===== config.mk =====
export PLATFORM = ihp-sg13g2
export DESIGN_NAME = if_stage
export DESIGN_NICKNAME = d
export VERILOG_FILES = /design/src/rtl/if_stage.sv
export SDC_FILE = /design/constraint.sdc
export NUM_CORES = 1
export LEC_CHECK = 0
export BUFFER_PORTS_ARGS = -buffer_cell sg13g2_buf_4
export CAP_MARGIN = 0
export CORE_MARGIN = 35
export CORE_UTILIZATION = 40
export CTS_BUF_LIST = sg13g2_buf_8
export DETAILED_ROUTE_END_ITERATION = 8
export GPL_TIMING_DRIVEN = 0
export SYNTH_ARGS = -nofsm -noshare
export SYNTH_HDL_FRONTEND = slang
export SYNTH_SLANG_ARGS = --single-unit

===== constraint.sdc =====
create_clock -name clk_i -period 1.9 [get_ports clk_i]
set_input_delay 0 -clock clk_i [delete_from_list [all_inputs] [get_ports clk_i]]
set_output_delay 0 -clock clk_i [all_outputs]
set_load 0.005 [all_outputs]

===== src/rtl/if_stage.sv =====
// RV32I instruction-fetch stage: owns the fetch PC, keeps at most one req/gnt/rvalid
// transaction in flight, and feeds the IF/ID register through a one-entry skid buffer.
module if_stage #(
    parameter logic [31:0] RESET_PC = 32'h0000_0000,
    parameter logic [31:0] NOP_INSN = 32'h0000_0013
) (
    input  logic        clk_i,
    input  logic        rst_ni,
    input  logic        stall_i,
    input  logic        flush_i,
    input  logic        redirect_i,
    input  logic [31:0] redirect_pc_i,
    output logic        imem_req_o,
    output logic [31:0] imem_addr_o,
    input  logic        imem_gnt_i,
    input  logic        imem_rvalid_i,
    input  logic [31:0] imem_rdata_i,
    input  logic        imem_err_i,
    output logic [31:0] instruction_o,
    output logic [31:0] pc_address_o,
    output logic        valid_m_instruction_o
);

    typedef enum logic [1:0] {IDLE, REQ, RESP} state_e;

    typedef struct packed {
        logic [31:0] insn;
        logic [31:0] pc;
        logic        valid;
    } fetch_t;

    localparam fetch_t BUBBLE = '{insn: NOP_INSN, pc: 32'h0, valid: 1'b0};

    state_e      state_q, state_d;
    logic [31:0] pc_q, pc_d;
    logic [31:0] pend_pc_q, pend_pc_d;
    logic        kill_q, kill_d;
    logic        skid_full_q;
    fetch_t      skid_q;
    fetch_t      ifid_q;

    fetch_t      rsp;
    logic        rsp_ok;
    logic        rsp_take;
    logic        rsp_park;
    logic        skid_drain;

    // A response is usable only if it is not from a killed request and not
    // overtaken by a redirect in the very cycle it arrives.
    assign rsp_take   = (state_q == RESP) && imem_rvalid_i && !kill_q && !redirect_i;
    assign rsp_ok     = !imem_err_i && (pend_pc_q[1:0] == 2'b00);
    assign rsp        = '{insn: rsp_ok ? imem_rdata_i : NOP_INSN, pc: pend_pc_q, valid: rsp_ok};
    assign rsp_park   = rsp_take && !flush_i && (stall_i || skid_full_q);
    assign skid_drain = skid_full_q && (flush_i || !stall_i);

    assign imem_addr_o = {pc_q[31:2], 2'b00};

    always_comb begin
        // NOTE: every signal written here gets a default first so no path can infer a latch.
        state_d    = state_q;
        pc_d       = pc_q;
        pend_pc_d  = pend_pc_q;
        kill_d     = kill_q;
        imem_req_o = 1'b0;

        unique case (state_q)
            IDLE: begin
                if (!skid_full_q || skid_drain) state_d = REQ;
            end
            REQ: begin
                imem_req_o = 1'b1;
                if (imem_gnt_i) begin
                    pend_pc_d = pc_q;
                    pc_d      = pc_q + 32'd4;
                    kill_d    = redirect_i;
                    state_d   = RESP;
                end
            end
            RESP: begin
                if (imem_rvalid_i) begin
                    kill_d  = 1'b0;
                    state_d = rsp_park ? IDLE : REQ;
                end else if (redirect_i) begin
                    kill_d = 1'b1;
                end
            end
            default: state_d = IDLE;
        endcase

        if (redirect_i) pc_d = redirect_pc_i;
    end

    always_ff @(posedge clk_i or negedge rst_ni) begin
        if (!rst_ni) begin
            state_q   <= IDLE;
            pc_q      <= RESET_PC;
            pend_pc_q <= '0;
            kill_q    <= 1'b0;
        end else begin
            // NOTE: state flops use non-blocking assignments so every register samples pre-edge values.
            state_q   <= state_d;
            pc_q      <= pc_d;
            pend_pc_q <= pend_pc_d;
            kill_q    <= kill_d;
        end
    end

    // IF/ID register and skid buffer; flush outranks stall, which outranks draining.
    always_ff @(posedge clk_i or negedge rst_ni) begin
        if (!rst_ni) begin
            ifid_q      <= BUBBLE;
            skid_q      <= BUBBLE;
            skid_full_q <= 1'b0;
        end else if (flush_i) begin
            ifid_q      <= BUBBLE;
            skid_full_q <= 1'b0;
        end else if (stall_i) begin
            if (rsp_take) begin
                skid_q      <= rsp;
                skid_full_q <= 1'b1;
            end
        end else if (skid_full_q) begin
            ifid_q      <= skid_q;
            skid_full_q <= rsp_take;
            if (rsp_take) skid_q <= rsp;
        end else if (rsp_take) begin
            ifid_q <= rsp;
        end else begin
            ifid_q <= BUBBLE;
        end
    end

    assign instruction_o         = ifid_q.insn;
    assign pc_address_o          = ifid_q.pc;
    assign valid_m_instruction_o = ifid_q.valid;

endmodule


# Yosys cells after proc, flatten, opt, wreduce, memory -nomap -nowiden

Index checks and enable logic that the tools add are counted.

Bits of input ports: 72
Output and inout bits: 98
Flip-flop bits (word level): 198
Logic and storage cells: 73

Multiplexer cells: 25
$add $sub $neg: 1
Reduce and logical (&&, ||, !) cells: 27
Equality and inequality tests: 8
Bitwise operators: 1

Operator list:

| operator                | number |
|---|---|
| $mux W65                | 7 |
| $mux W32                | 4 |
| $add A32 B3 Y32 const B | 1 |
| $mux W1                 | 9 |
| $reduce_bool A2 Y1      | 4 |
| $logic_and A1 B1 Y1     | 7 |
| $logic_not A1 Y1        | 6 |
| $mux W2                 | 3 |
| $ne A2 B2 Y1 const B    | 3 |
| $pmux W2 S3             | 1 |
| $reduce_and A2 Y1       | 3 |
| $reduce_and A3 Y1       | 2 |
| $logic_not A2 Y1        | 2 |
| $logic_or A1 B1 Y1      | 3 |
| $ne A3 B1 Y1 const B    | 1 |
| $ne A3 B3 Y1 const B    | 1 |
| $eq A2 B1 Y1 const B    | 1 |
| $eq A2 B2 Y1 const B    | 1 |
| $ne A2 B1 Y1 const B    | 1 |
| $pmux W1 S2             | 1 |
| $not A1 Y1              | 1 |

# Depth between registers and ports, before layout

Gate-level depths: netlist of the first run.

Depth after elaboration: 9
Mapped depth: 8

# Worst setup path after synthesis of the first run

Ideal clock, no wire load.

Kind: register to register
Start point: register pc_q[8]
End point: register pc_q[28]
Arrival time: 1.037 ns
Cell stages (with the launch flop): 9
Path slack: 0.735 ns
Data required time: 1.772 ns
Clock period less this slack: 1.165 ns
Library setup time: 0.128 ns
Path through: dfrbpq_1 buf_8 and4_1 buf_2 nand4_1 buf_4 or4_1 xor2_1 o21ai_1

Longest elaborated chain between the ends: 4

Ends and longest elaborated chain:

| item                   | RTL line | source |
|---|---|---|
| from (decl)            | 35       | `logic [31:0] pc_q, pc_d;` |
| from (signal assigned) | 102      | `pc_q <= pc_d;` |
| $add A32 B3 Y32        | 74       | `pc_d = pc_q + 32'd4;` |
| $mux W32               | 72       | `if (imem_gnt_i) begin` |
| $mux W32               | 66       | `unique case (state_q)` |
| $mux W32               | 90       | `if (redirect_i) pc_d = redirect_pc_i;` |

No other way between the ends. The select of a mux whose other input is x is not followed.
A chain may end at the register's enable or synchronous reset.

# Final worst setup path of the first run

Start point: register state_q[1]
End point: register skid_q[20] (netlist name)

Longest elaborated chain between the ends: 7

Ends and longest elaborated chain:

| item                                 | RTL line | source |
|---|---|---|
| from (decl)                          | 34       | `state_e state_q, state_d;` |
| from (signal assigned)               | 101      | `state_q <= state_d;` |
| $eq A2 B2 Y1 (*)                     | 50       | `assign rsp_take = (state_q == RESP) && imem_rvalid_i && !kill_q && !redirect_i;` |
| $logic_and A1 B1 Y1 (*) (3 in a row) | 50       |  |
| $mux W65 (*)                         | n/a      |  |
| $mux W65                             | n/a      |  |
| $mux W65 (*)                         | n/a      |  |
| to (signal assigned)                 | 119      | `skid_q <= rsp;` |
| to (signal assigned)                 | 125      | `if (rsp_take) skid_q <= rsp;` |
| to (decl)                            | 39       | `fetch_t skid_q;` |

Every way passes the cells marked *; elsewhere a longest branch is shown, timed or not. The select of a mux whose other input is x is not followed.

==> summary.txt, run 1 <==
STA
  – Max-fanout violation count: 1
  – Fin Clk Skew: about 5.8 ps
  – Setup Viol. Count Final: 0
  – Max Slew Vio Count: 0
  – Setup TNS: 0 ps
  – RSZ-0062 raised after global routing: false
  – Final period utilization: 87.6%
  – Max Clock Freq: about 0.6 GHz
  – Tmin final: 1660 ps
  – Final hold slack: 50.3 ps
  – Final hold viol count: 0
  – Worst slew pin tran: 341 ps
  – Relative slew slack: a little under nine tenths

Placed design
  – PortBufs: between 150 and 200
  – Post-Place Cell Area: between 0.015 and 0.02 sq mm
  – Routability-driven placement congestion ratio: between 0.5 and 0.6
  – HPWL after DPL: 32800 microns

Critical path
  – CP endpoint kind: flop
  – Worst Reg-to-Reg Cells: 10
  – Setup CP Type: reg2reg
  – CP max FO: 8
  – Worst EP required: 2090 ps
  – Cells along the critical path: nor2b_2, nand3_1, buf_4, or3_1, buf_1, buf_8, buf_2, buf_8, buf_1, mux2_1
  – RR Endpoint: skid_q[20]
  – WP data arrival: approximately 1900 ps
  – Slowest-stage cell, CP: dfrbpq_1
  – Reg2reg start: state_q[1]
  – CP startpoint kind: flop
  – Flop-to-flop setup slack: about 240 ps
  – CP peak stage delay: ~210 ps

Floorplanning
  – Die area: roughly 0.075 sq mm
  – Tapcell Cnt: 0
  – Core Region: ~0.041 sq mm
  – Die Ht: around 270 microns
  – I/O pins: 170
  – Width of the die: approximately 270 microns
  – Rows: between 50 and 60
  – Initial Util: 40.8%

Worst hold path
  – Worst Hold End: skid_q[64]
  – Worst hold start: imem_err_i
  – Hold path depth: 4
  – Min-delay worst type: in2reg

Synthesis
  – Synth unique cells: 33
  – Area leader, netlist: dfrbpq_1
  – Synth Cell Area: approximately 0.017 sq mm
  – Largest cells by area after synthesis: dfrbpq_1, mux2_1, a221oi_1, buf_1, nand2_1
  – Synth top area share: between 50% and 60%
  – Yosys warns: 1
  – #FFs+latches synth: 198
  – Syn Inst Count: 846
  – Sequential area share after synthesis: between 50% and 60%
  – Post-synth top flop: dfrbpq_1
  – Syn avg cell area: roughly 20 sq um

Layout
  – Fin area: around 0.022 sq mm
  – Most frequent cells in the layout: dfrbpq_1, buf_1, buf_4
  – Layout cell share with drive strength beyond 1: between 20% and 30%
  – Most common cell after layout, fill and taps aside: dfrbpq_1
  – Area growth syn-to-layout: 32.8%
  – Final net count: approximately 1300
  – Ant. Diodes: 0

Global route
  – GR Util All Layers: around 7.2%
  – Initial antenna violation count: 0
  – Number of global-route vias before repair: about 8300
  – Global route total overflow: 0
  – First-pass GRT wire length: 62300 microns
  – Pin count of the biggest net entering global routing: 17

Drt
  – Vias: around 7600
  – Antenna Violating Nets Remaining: 0
  – Vias per cell: 6.17
  – Wire per inst: around 34 microns
  – Detailed Route Iter0 Violations: a little under 400
  – First-pass DRT Iterations: 4
  – Total wire length: around 41000 microns
  – Residual DRC: 0

Pwr
  – Sw Pwr: 2.22 mW
  – Sw frac: a little under a fifth
  – Clock network fraction of design power: between 20% and 30%
  – P per Cell Area: about 530 mW/mm^2
  – VDD IR max: 10.4 mV
  – Total power draw: 11.7 mW
  – Static Leakage: 1340 nW
  – Sequential Power Share: ~61%
  – Int Pwr: between 9 and 10 mW
  – Combinational power share: a little over an eighth

Clocking
  – Longest Clk Path Bufs: 3
  – CTS H-tree depth: 5
  – Num Clock Sinks: 198
  – Root Buffer Master: buf_8
  – TritonCTS clock tree: built
  – Worst-Skew Late Latency: between 300 and 400 ps
  – CTS clk-pin slew, worst paths: approximately 30 ps
  – CTS Buf Count: 49

Outcome
  – Violated checks: fanout limit
  – Status: complete, but fails checks

Job
  – Max-cap violation count: 0
==> kinds of logic after synthesis <==
kind of cell | count (synthesis) | share of synthesized area [%]
xor+xnor | 29 | 2.53
buf+inv | 137 | 6.81
mux | 74 | 8.08
simple gates | 261 | 14.0
other cells | 1 | 0.0437
flops | 198 | 58.4
compound gates | 146 | 10.2
==> per-stage QoR <==
step	util [%]	std cells	setup WS, ps
CTS	54.1	1233	13.0
floorplan	-	847	735
global placement	46.7	1012	299
detailed placement	48.4	1109	21.0
global route	54.1	1234	96.1
finish	54.1	1234	236
==> worst max-delay path: cells and delay by family, from the launching register on <==
kind,cells,cell delay (ps)
buf+inv,6,750
simple gates,3,390
mux,1,180
flops,1,210
==> power by group through the flow <==
stage / clock network, mW / registers, mW / logic, mW
after floorplan: 0 / 7.02 / 0.852
after global placement: 0 / 7.14 / 1.36
after detailed placement: 0 / 7.15 / 1.48
after CTS: 3.11 / 7.10 / 1.59
after global routing: 3.28 / 7.16 / 1.73
final: 3.06 / 7.10 / 1.57
==> sequential cells by signal, indices dropped and copies added (netlist names) <==
| register | count |
|---|---|
| skid_q | 65 |
| instruction_o | 32 |
| pc_address_o | 32 |
| pc_q | 32 |
| pend_pc_q | 32 |
| state_q | 2 |
| kill_q | 1 |
| skid_full_q | 1 |
| valid_m_instruction_o | 1 |
==> repair_timing <==
action,4_1_cts,5_1_grt
setup buffers,0,1
gates resized for setup,0,4
hold endpoints to repair,99,0
setup endpoints to repair,0,94
hold buffers,69,0
==> worst max-delay path by stage <==
stage	startpoint	end	slack, ps	cells past startpoint
6_report	state_q[1]	skid_q[20]	240	10
5_1_grt	state_q[1]	pend_pc_q[30]	100	9
4_1_cts	state_q[1]	skid_q[61]	10	9
3_5_place_dp	state_q[1]	skid_q[3]	20	9
3_3_place_gp	rst_ni	instruction_o[8]	300	1
2_1_floorplan	pc_q[8]	pc_q[28]	730	8
==> cell type report <==
cell class / instances / area [sq um]
flip-flops and latches: 198 / 9700
repair buffers: 332 / 4250
inverters: 32 / 174
clock inverters: 6 / 32.7
fillers: 2192 / 18700
tie cells: 2 / 14.5
clock buffers: 49 / 1160
plain buffers: 105 / 958
multi-input cells: 510 / 5780
==> cells in the mapped netlist (2+ instances only) <==
| library cell | n |
|---|---|
| nor4_1 | 2 |
| dfrbpq_1 | 198 |
| or3_1 | 3 |
| nor4_2 | 3 |
| mux2_1 | 74 |
| nor3_1 | 54 |
| o21ai_1 | 58 |
| a21oi_1 | 20 |
| buf_8 | 7 |
| nand2_1 | 79 |
| nor2_1 | 7 |
| buf_1 | 83 |
| nand3b_1 | 2 |
| a221oi_1 | 66 |
| xnor2_1 | 16 |
| nand2b_1 | 2 |
| or4_1 | 2 |
| nor2b_1 | 53 |
| or2_1 | 2 |
| inv_1 | 32 |
| nand3_1 | 22 |
| xor2_1 | 13 |
| nand4_1 | 8 |
| nor3_2 | 2 |
| buf_2 | 5 |
| and4_1 | 2 |
| buf_4 | 10 |
| and2_1 | 16 |
==> metal layers <==
metal,up-vias,part of all wire [%],track usage (%),wire length [microns]
Metal1,3888,-,-,-
Metal2,3622,52,17.7,21500
Metal3,100,46,11.8,19000
Metal4,2,2.3,0,945
Metal5,-,0.043,0,18
(Power assumes the default switching activity.)
==> inputs of run 2 (changes only) <==
Settings changed: RECOVER_POWER set to 100.
==> summary.txt, run 2 (synthesized netlist as in run 1, its figures left out) <==
Outcome
  – Status: complete, but fails checks
  – Violated checks: fanout limit

Drt
  – Residual DRC: 0 (unchanged)
  – Vias per cell: 6.18 (+0.14%)
  – Total wire length: 41500 microns (+0.25%)
  – Vias: 7623 (+0.14%)
  – Detailed Route Iter0 Violations: 421 (+6.3%)
  – First-pass DRT Iterations: 4 (unchanged)
  – Wire per inst: 33.6 microns (+0.25%)
  – Antenna Violating Nets Remaining: 0 (unchanged)

STA
  – Tmin final: 1700 ps (+34.5 ps)
  – Max-fanout violation count: 1 (unchanged)
  – Final period utilization: 89.4% (+1.8 points)
  – Max Clock Freq: 0.589 GHz (-2.0%)
  – Setup TNS: 0 ps (unchanged)
  – Relative slew slack: 81.0% (-5.4 points)
  – Worst slew pin tran: 476 ps (+135 ps)
  – Setup Viol. Count Final: 0 (unchanged)
  – Final hold viol count: 0 (unchanged)
  – Fin Clk Skew: 5.02 ps (-0.758 ps)
  – Max Slew Vio Count: 0 (unchanged)
  – RSZ-0062 raised after global routing: false

Clocking
  – Root Buffer Master: buf_8
  – CTS Buf Count: 49 (unchanged)
  – CTS H-tree depth: 5 (unchanged)
  – Num Clock Sinks: 198 (unchanged)
  – TritonCTS clock tree: built
  – Longest Clk Path Bufs: 3 (unchanged)
  – CTS clk-pin slew, worst paths: 30 ps (about the same)
  – Worst-Skew Late Latency: 310 ps (about the same)

Critical path
  – CP peak stage delay: 210 ps (about the same)
  – CP endpoint kind: flop
  – Setup CP Type: reg2reg
  – Top cell family by delay on the critical path: buffers and inverters
  – Cells along the critical path: nor2b_2, nand3_1, buf_1, or3_1, buf_1, buf_8, buf_2, buf_1, buf_1, mux2_1
  – WP data arrival: 1890 ps (+40 ps)
  – Crit path from: state_q[1]
  – Worst path bufs/invs: 6 (unchanged)
  – CP max FO: 8 (unchanged)
  – Reg2reg start: state_q[1]
  – Slowest-stage cell, CP: dfrbpq_1
  – Flop-to-flop setup slack: 200 ps (-30 ps)
  – Worst EP required: 2090 ps (about the same)
  – Most common cell on crit path: buf_1
  – CP startpoint kind: flop

Global route
  – First-pass GRT wire length: 62300 microns (unchanged)
  – Number of global-route vias before repair: 8320 (unchanged)
  – Global route total overflow: 0 (unchanged)
  – GR Util All Layers: 7.24% (unchanged)
  – Pin count of the biggest net entering global routing: 17 (unchanged)
  – Initial antenna violation count: 0 (unchanged)

Pwr
  – P per Cell Area: 538 mW/mm^2 (+1.3%)
  – VDD IR max: 5.66 mV (-45%)
  – Static Leakage: 1350 nW (+0.25%)

Floorplanning
  – Tapcell Cnt: 0 (unchanged)
  – Die area: 0.0750 sq mm (unchanged)
  – Rows: 53 (unchanged)
  – Initial Util: 40.8% (unchanged)
  – I/O pins: 170 (unchanged)
  – Width of the die: 274 microns (unchanged)
  – Die Ht: 274 microns (unchanged)
  – Core Region: 0.0408 sq mm (unchanged)

Placed design
  – PortBufs: 165 (unchanged)
  – Routability-driven placement congestion ratio: 0.534 (unchanged)
  – Post-Place Cell Area: 0.0197 sq mm (unchanged)
  – HPWL after DPL: 32800 microns (unchanged)

Layout
  – Area growth syn-to-layout: 30.3%
  – Final net count: 1302 (unchanged)
  – Most frequent cells in the layout: buf_1, dfrbpq_1, nand2_1
  – Ant. Diodes: 0 (unchanged)
  – Top reg by flops: skid_q
  – Fin area: 0.0217 sq mm (-1.8%)
  – Layout cell share with drive strength beyond 1: 10.9% (-9.2 points)
  – Max FFs per register: 65 (unchanged)
  – Most common cell after layout, fill and taps aside: buf_1
  – Filler instances: 2226 (+1.6%)

Worst hold path
  – Worst hold start: imem_err_i
  – Min-delay worst type: in2reg

Job
  – Max-cap violation count: 0 (unchanged)
[run 2: cell count changes in the layout (fill, tap and decap cells not counted), sizes merged]
cell         previous run  this run
dlygate4sd2             0        60
buf                   417       357
[run 2: worst paths after layout]
| kind | cells past startpoint | end |
|---|---|---|
| min in group asynchronous | 2 | pend_pc_q[31] |
| hold reg to reg | 2 | skid_q[43] |
| setup / recovery | 10 | skid_q[29] |
| setup reg to reg | 10 | skid_q[29] |
| max in group asynchronous | 5 | pend_pc_q[27] |
| hold / removal | 4 | skid_q[64] |
[run 2: repair_timing]
action	4_1_cts	5_1_grt
hold endpoints to repair	99	0
setup buffers	0	1
endpoints found under the setup margin	0	94
hold buffers	69	0
resized for setup	0	4
[run 2: routing by layer]
metal	global-route usage [%]	share of wire [%]	wire length, microns	vias to the layer above
Metal5	0	0	0	-
Metal4	0	1.9	790	0
Metal3	11.8	46	19100	106
Metal2	17.7	52	21600	3626
Metal1	-	-	-	3891
[run 2: where the power goes]
part	total (mW)	internal [mW]	switching, mW
clock network	3.06	1.90	1.16
registers	7.09	6.73	0.364
logic	1.50	0.819	0.684
total	11.7	9.45	2.21
[run 2: worst min-delay path, cell delays in order]
cell and delay, ps:
buf_4 70, nor3_2 50, and2_1 90, mux2_1 110
[run 2: area by class of cell]
class,instances,area [sq um],share of cell area (%)
timing repair buffer,332,3960,18.3
clock inverter,6,32.7,0.151
inverter,32,174,0.804
tie,2,14.5,0.0670
clock buffer,49,1160,5.34
sequential,198,9700,44.8
multi-input combinational,510,5740,26.5
buffer,105,882,4.07
[run 2: stage by stage]
stage               total power, mW  utilization (%)  setup slack (ps)  std cells  hold slack, ps
floorplan                      7.87                -               735        847            80.9
global placement               8.51             46.7               299       1012             165
detailed placement             8.63             48.4              21.0       1109             167
CTS                            11.8             54.1              13.0       1233            32.0
global route                   12.1             53.1              65.0       1234            33.4
finish                         11.7             53.1               201       1234            50.3
==> inputs of run 3 (changes only) <==
Settings changed: CELL_PAD_IN_SITES_DETAIL_PLACEMENT set to 0, CELL_PAD_IN_SITES_GLOBAL_PLACEMENT set to 1, PLACE_DENSITY_LB_ADDON set to 0.1.
==> summary.txt, run 3 (synthesized netlist as in run 1, its figures left out) <==
STA
  – Max Slew Vio Count: 0 (unchanged)
  – Max-fanout violation count: 1 (unchanged)
  – Fin Clk Skew: 7.06 ps (+2.04 ps)
  – RSZ-0062 raised after global routing: false
  – Tmin final: 1730 ps (+34.4 ps)
  – Final period utilization: 91.2% (+1.8 points)
  – Final hold slack: 39.9 ps (-10.5 ps)
  – Final hold viol count: 0 (unchanged)
  – Relative slew slack: 83.3% (+2.3 points)
  – Setup TNS: 0 ps (unchanged)
  – Worst slew pin tran: 418 ps (-58.3 ps)
  – Setup Viol. Count Final: 0 (unchanged)
  – Max Clock Freq: 0.577 GHz (-2.0%)

Placed design
  – HPWL after DPL: 33000 microns (+0.69%)
  – PortBufs: 165 (unchanged)
  – Post-Place Cell Area: 0.0197 sq mm (about the same)
  – Routability-driven placement congestion ratio: 0.547 (+2.3%)

Floorplanning
  – Rows: 53 (unchanged)
  – Tapcell Cnt: 0 (unchanged)
  – Die area: 0.0750 sq mm (unchanged)
  – Core Region: 0.0408 sq mm (unchanged)
  – Width of the die: 274 microns (unchanged)
  – Initial Util: 40.8% (unchanged)
  – Die Ht: 274 microns (unchanged)
  – I/O pins: 170 (unchanged)

Layout
  – Fin area: 0.0216 sq mm (about the same)
  – Layout cell share with drive strength beyond 1: 10.6% (-0.24 points)
  – Max FFs per register: 65 (unchanged)
  – Core Util, Final: 53.1% (about the same)
  – Most frequent cells in the layout: buf_1, dfrbpq_1, nand2_1
  – Top reg by flops: skid_q
  – Most common cell after layout, fill and taps aside: buf_1
  – Area growth syn-to-layout: 30.3% (about the same)
  – Final net count: 1302 (unchanged)
  – Ant. Diodes: 0 (unchanged)

Critical path
  – WP data arrival: 1920 ps (+30 ps)
  – CP max FO: 8 (unchanged)
  – Setup CP Type: reg2reg
  – CP startpoint kind: flop
  – Worst Reg-to-Reg Cells: 9 (-1)
  – RR Endpoint: skid_q[14]
  – Reg2reg start: state_q[1]
  – Worst EP required: 2090 ps (about the same)
  – Flop-to-flop setup slack: 170 ps (-30 ps)
  – CP endpoint kind: flop

Worst hold path
  – Min-delay worst type: in2reg
  – Hold path depth: 3 (-1)
  – Worst Hold End: skid_full_q
  – Worst hold start: stall_i

Global route
  – Pin count of the biggest net entering global routing: 17 (unchanged)
  – Initial antenna violation count: 0 (unchanged)
  – GR Util All Layers: 7.32% (+0.075 points)
  – First-pass GRT wire length: 62600 microns (+0.51%)
  – Global route total overflow: 0 (unchanged)
  – Number of global-route vias before repair: 8390 (+0.84%)

Pwr
  – VDD IR max: 6.08 mV (+7.4%)
  – Total power draw: 11.7 mW (+0.17%)
  – P per Cell Area: 540 mW/mm^2 (+0.25%)
  – Static Leakage: 1330 nW (-0.94%)

Outcome
  – Violated checks: fanout limit
  – Status: complete, but fails checks

Clocking
  – Root Buffer Master: buf_8
  – Longest Clk Path Bufs: 3 (unchanged)
  – Num Clock Sinks: 198 (unchanged)
  – CTS clk-pin slew, worst paths: 30 ps (about the same)
  – CTS Buf Count: 49 (unchanged)
  – Worst-Skew Late Latency: 310 ps (about the same)
  – TritonCTS clock tree: built
  – CTS H-tree depth: 5 (unchanged)

Drt
  – Wire per inst: 34.0 microns (+1.2%)
  – Vias per cell: 6.08 (-1.7%)
  – Antenna Violating Nets Remaining: 0 (unchanged)
  – Vias: 7497 (-1.7%)
  – First-pass DRT Iterations: 4 (unchanged)
  – Residual DRC: 0 (unchanged)
  – Total wire length: 42000 microns (+1.2%)
  – Detailed Route Iter0 Violations: 295 (-30%)

Job
  – Max-cap violation count: 0 (unchanged)
==> run 3: cell count changes in the layout (fill, tap and decap cells not counted), sizes merged <==
cell,previous run,this run
dlygate4sd3,69,68
dlygate4sd2,60,62
buf,357,356
==> run 3: cell type report <==
| cell class | instances | area [sq um] |
|---|---|---|
| fill | 2278 | 19100 |
| buffer | 105 | 867 |
| clock inverter | 6 | 32.7 |
| multi-input combinational | 510 | 5730 |
| tie | 2 | 14.5 |
| clock buffer | 49 | 1160 |
| timing repair buffer | 332 | 3970 |
| inverter | 32 | 174 |
| sequential | 198 | 9700 |
==> run 3: how the worst max path moves through the flow <==
| stage | from | to | slack, ps | cells after the start |
|---|---|---|---|---|
| floorplan | pc_q[8] | pc_q[28] | 730 | 8 |
| global placement | rst_ni | instruction_o[25] | 280 | 1 |
| detailed placement | state_q[1] | skid_q[60] | 6 | 9 |
| CTS | state_q[1] | pend_pc_q[1] | 0.9 | 8 |
| global route | state_q[1] | skid_q[29] | 2 | 9 |
| finish | state_q[1] | skid_q[14] | 170 | 9 |
==> run 3: report_power, final <==
part | switching (mW) | internal (mW)
sequential | 0.358 | 6.73
combinational | 0.689 | 0.821
clock | 1.18 | 1.90
total | 2.23 | 9.45
==> run 3: worst max-delay path, cell delays in order (launching register included) <==
cell      delay [ps]
dfrbpq_1         210
nor2b_2          150
nand3_1          210
or3_1            190
buf_1             90
buf_8             90
buf_2            160
buf_1            130
buf_1            200
mux2_1           180
==> run 3: metal layers <==
layer	up-vias	global-route usage, %	routed length, microns
Metal4	0	0	579
Metal3	77	12.6	20200
Metal2	3523	17.1	21300
Metal1	3897	-	-
Metal5	-	0	0
==> run 3: what timing repair did <==
item | in CTS | in global routing
setup buffers | 0 | 0
gates resized for setup | 1 | 3
hold buffers | 68 | 0
setup endpoints to repair | 17 | 49
hold endpoints to repair | 92 | 0
pin swaps | 0 | 0
==> run 3: through the flow <==
stage	cells	setup WS, ps
2_1_floorplan	847	735
3_3_place_gp	1012	281
3_5_place_dp	1111	6.31
4_1_cts	1234	0.866
5_1_grt	1234	2.06
6_report	1234	167
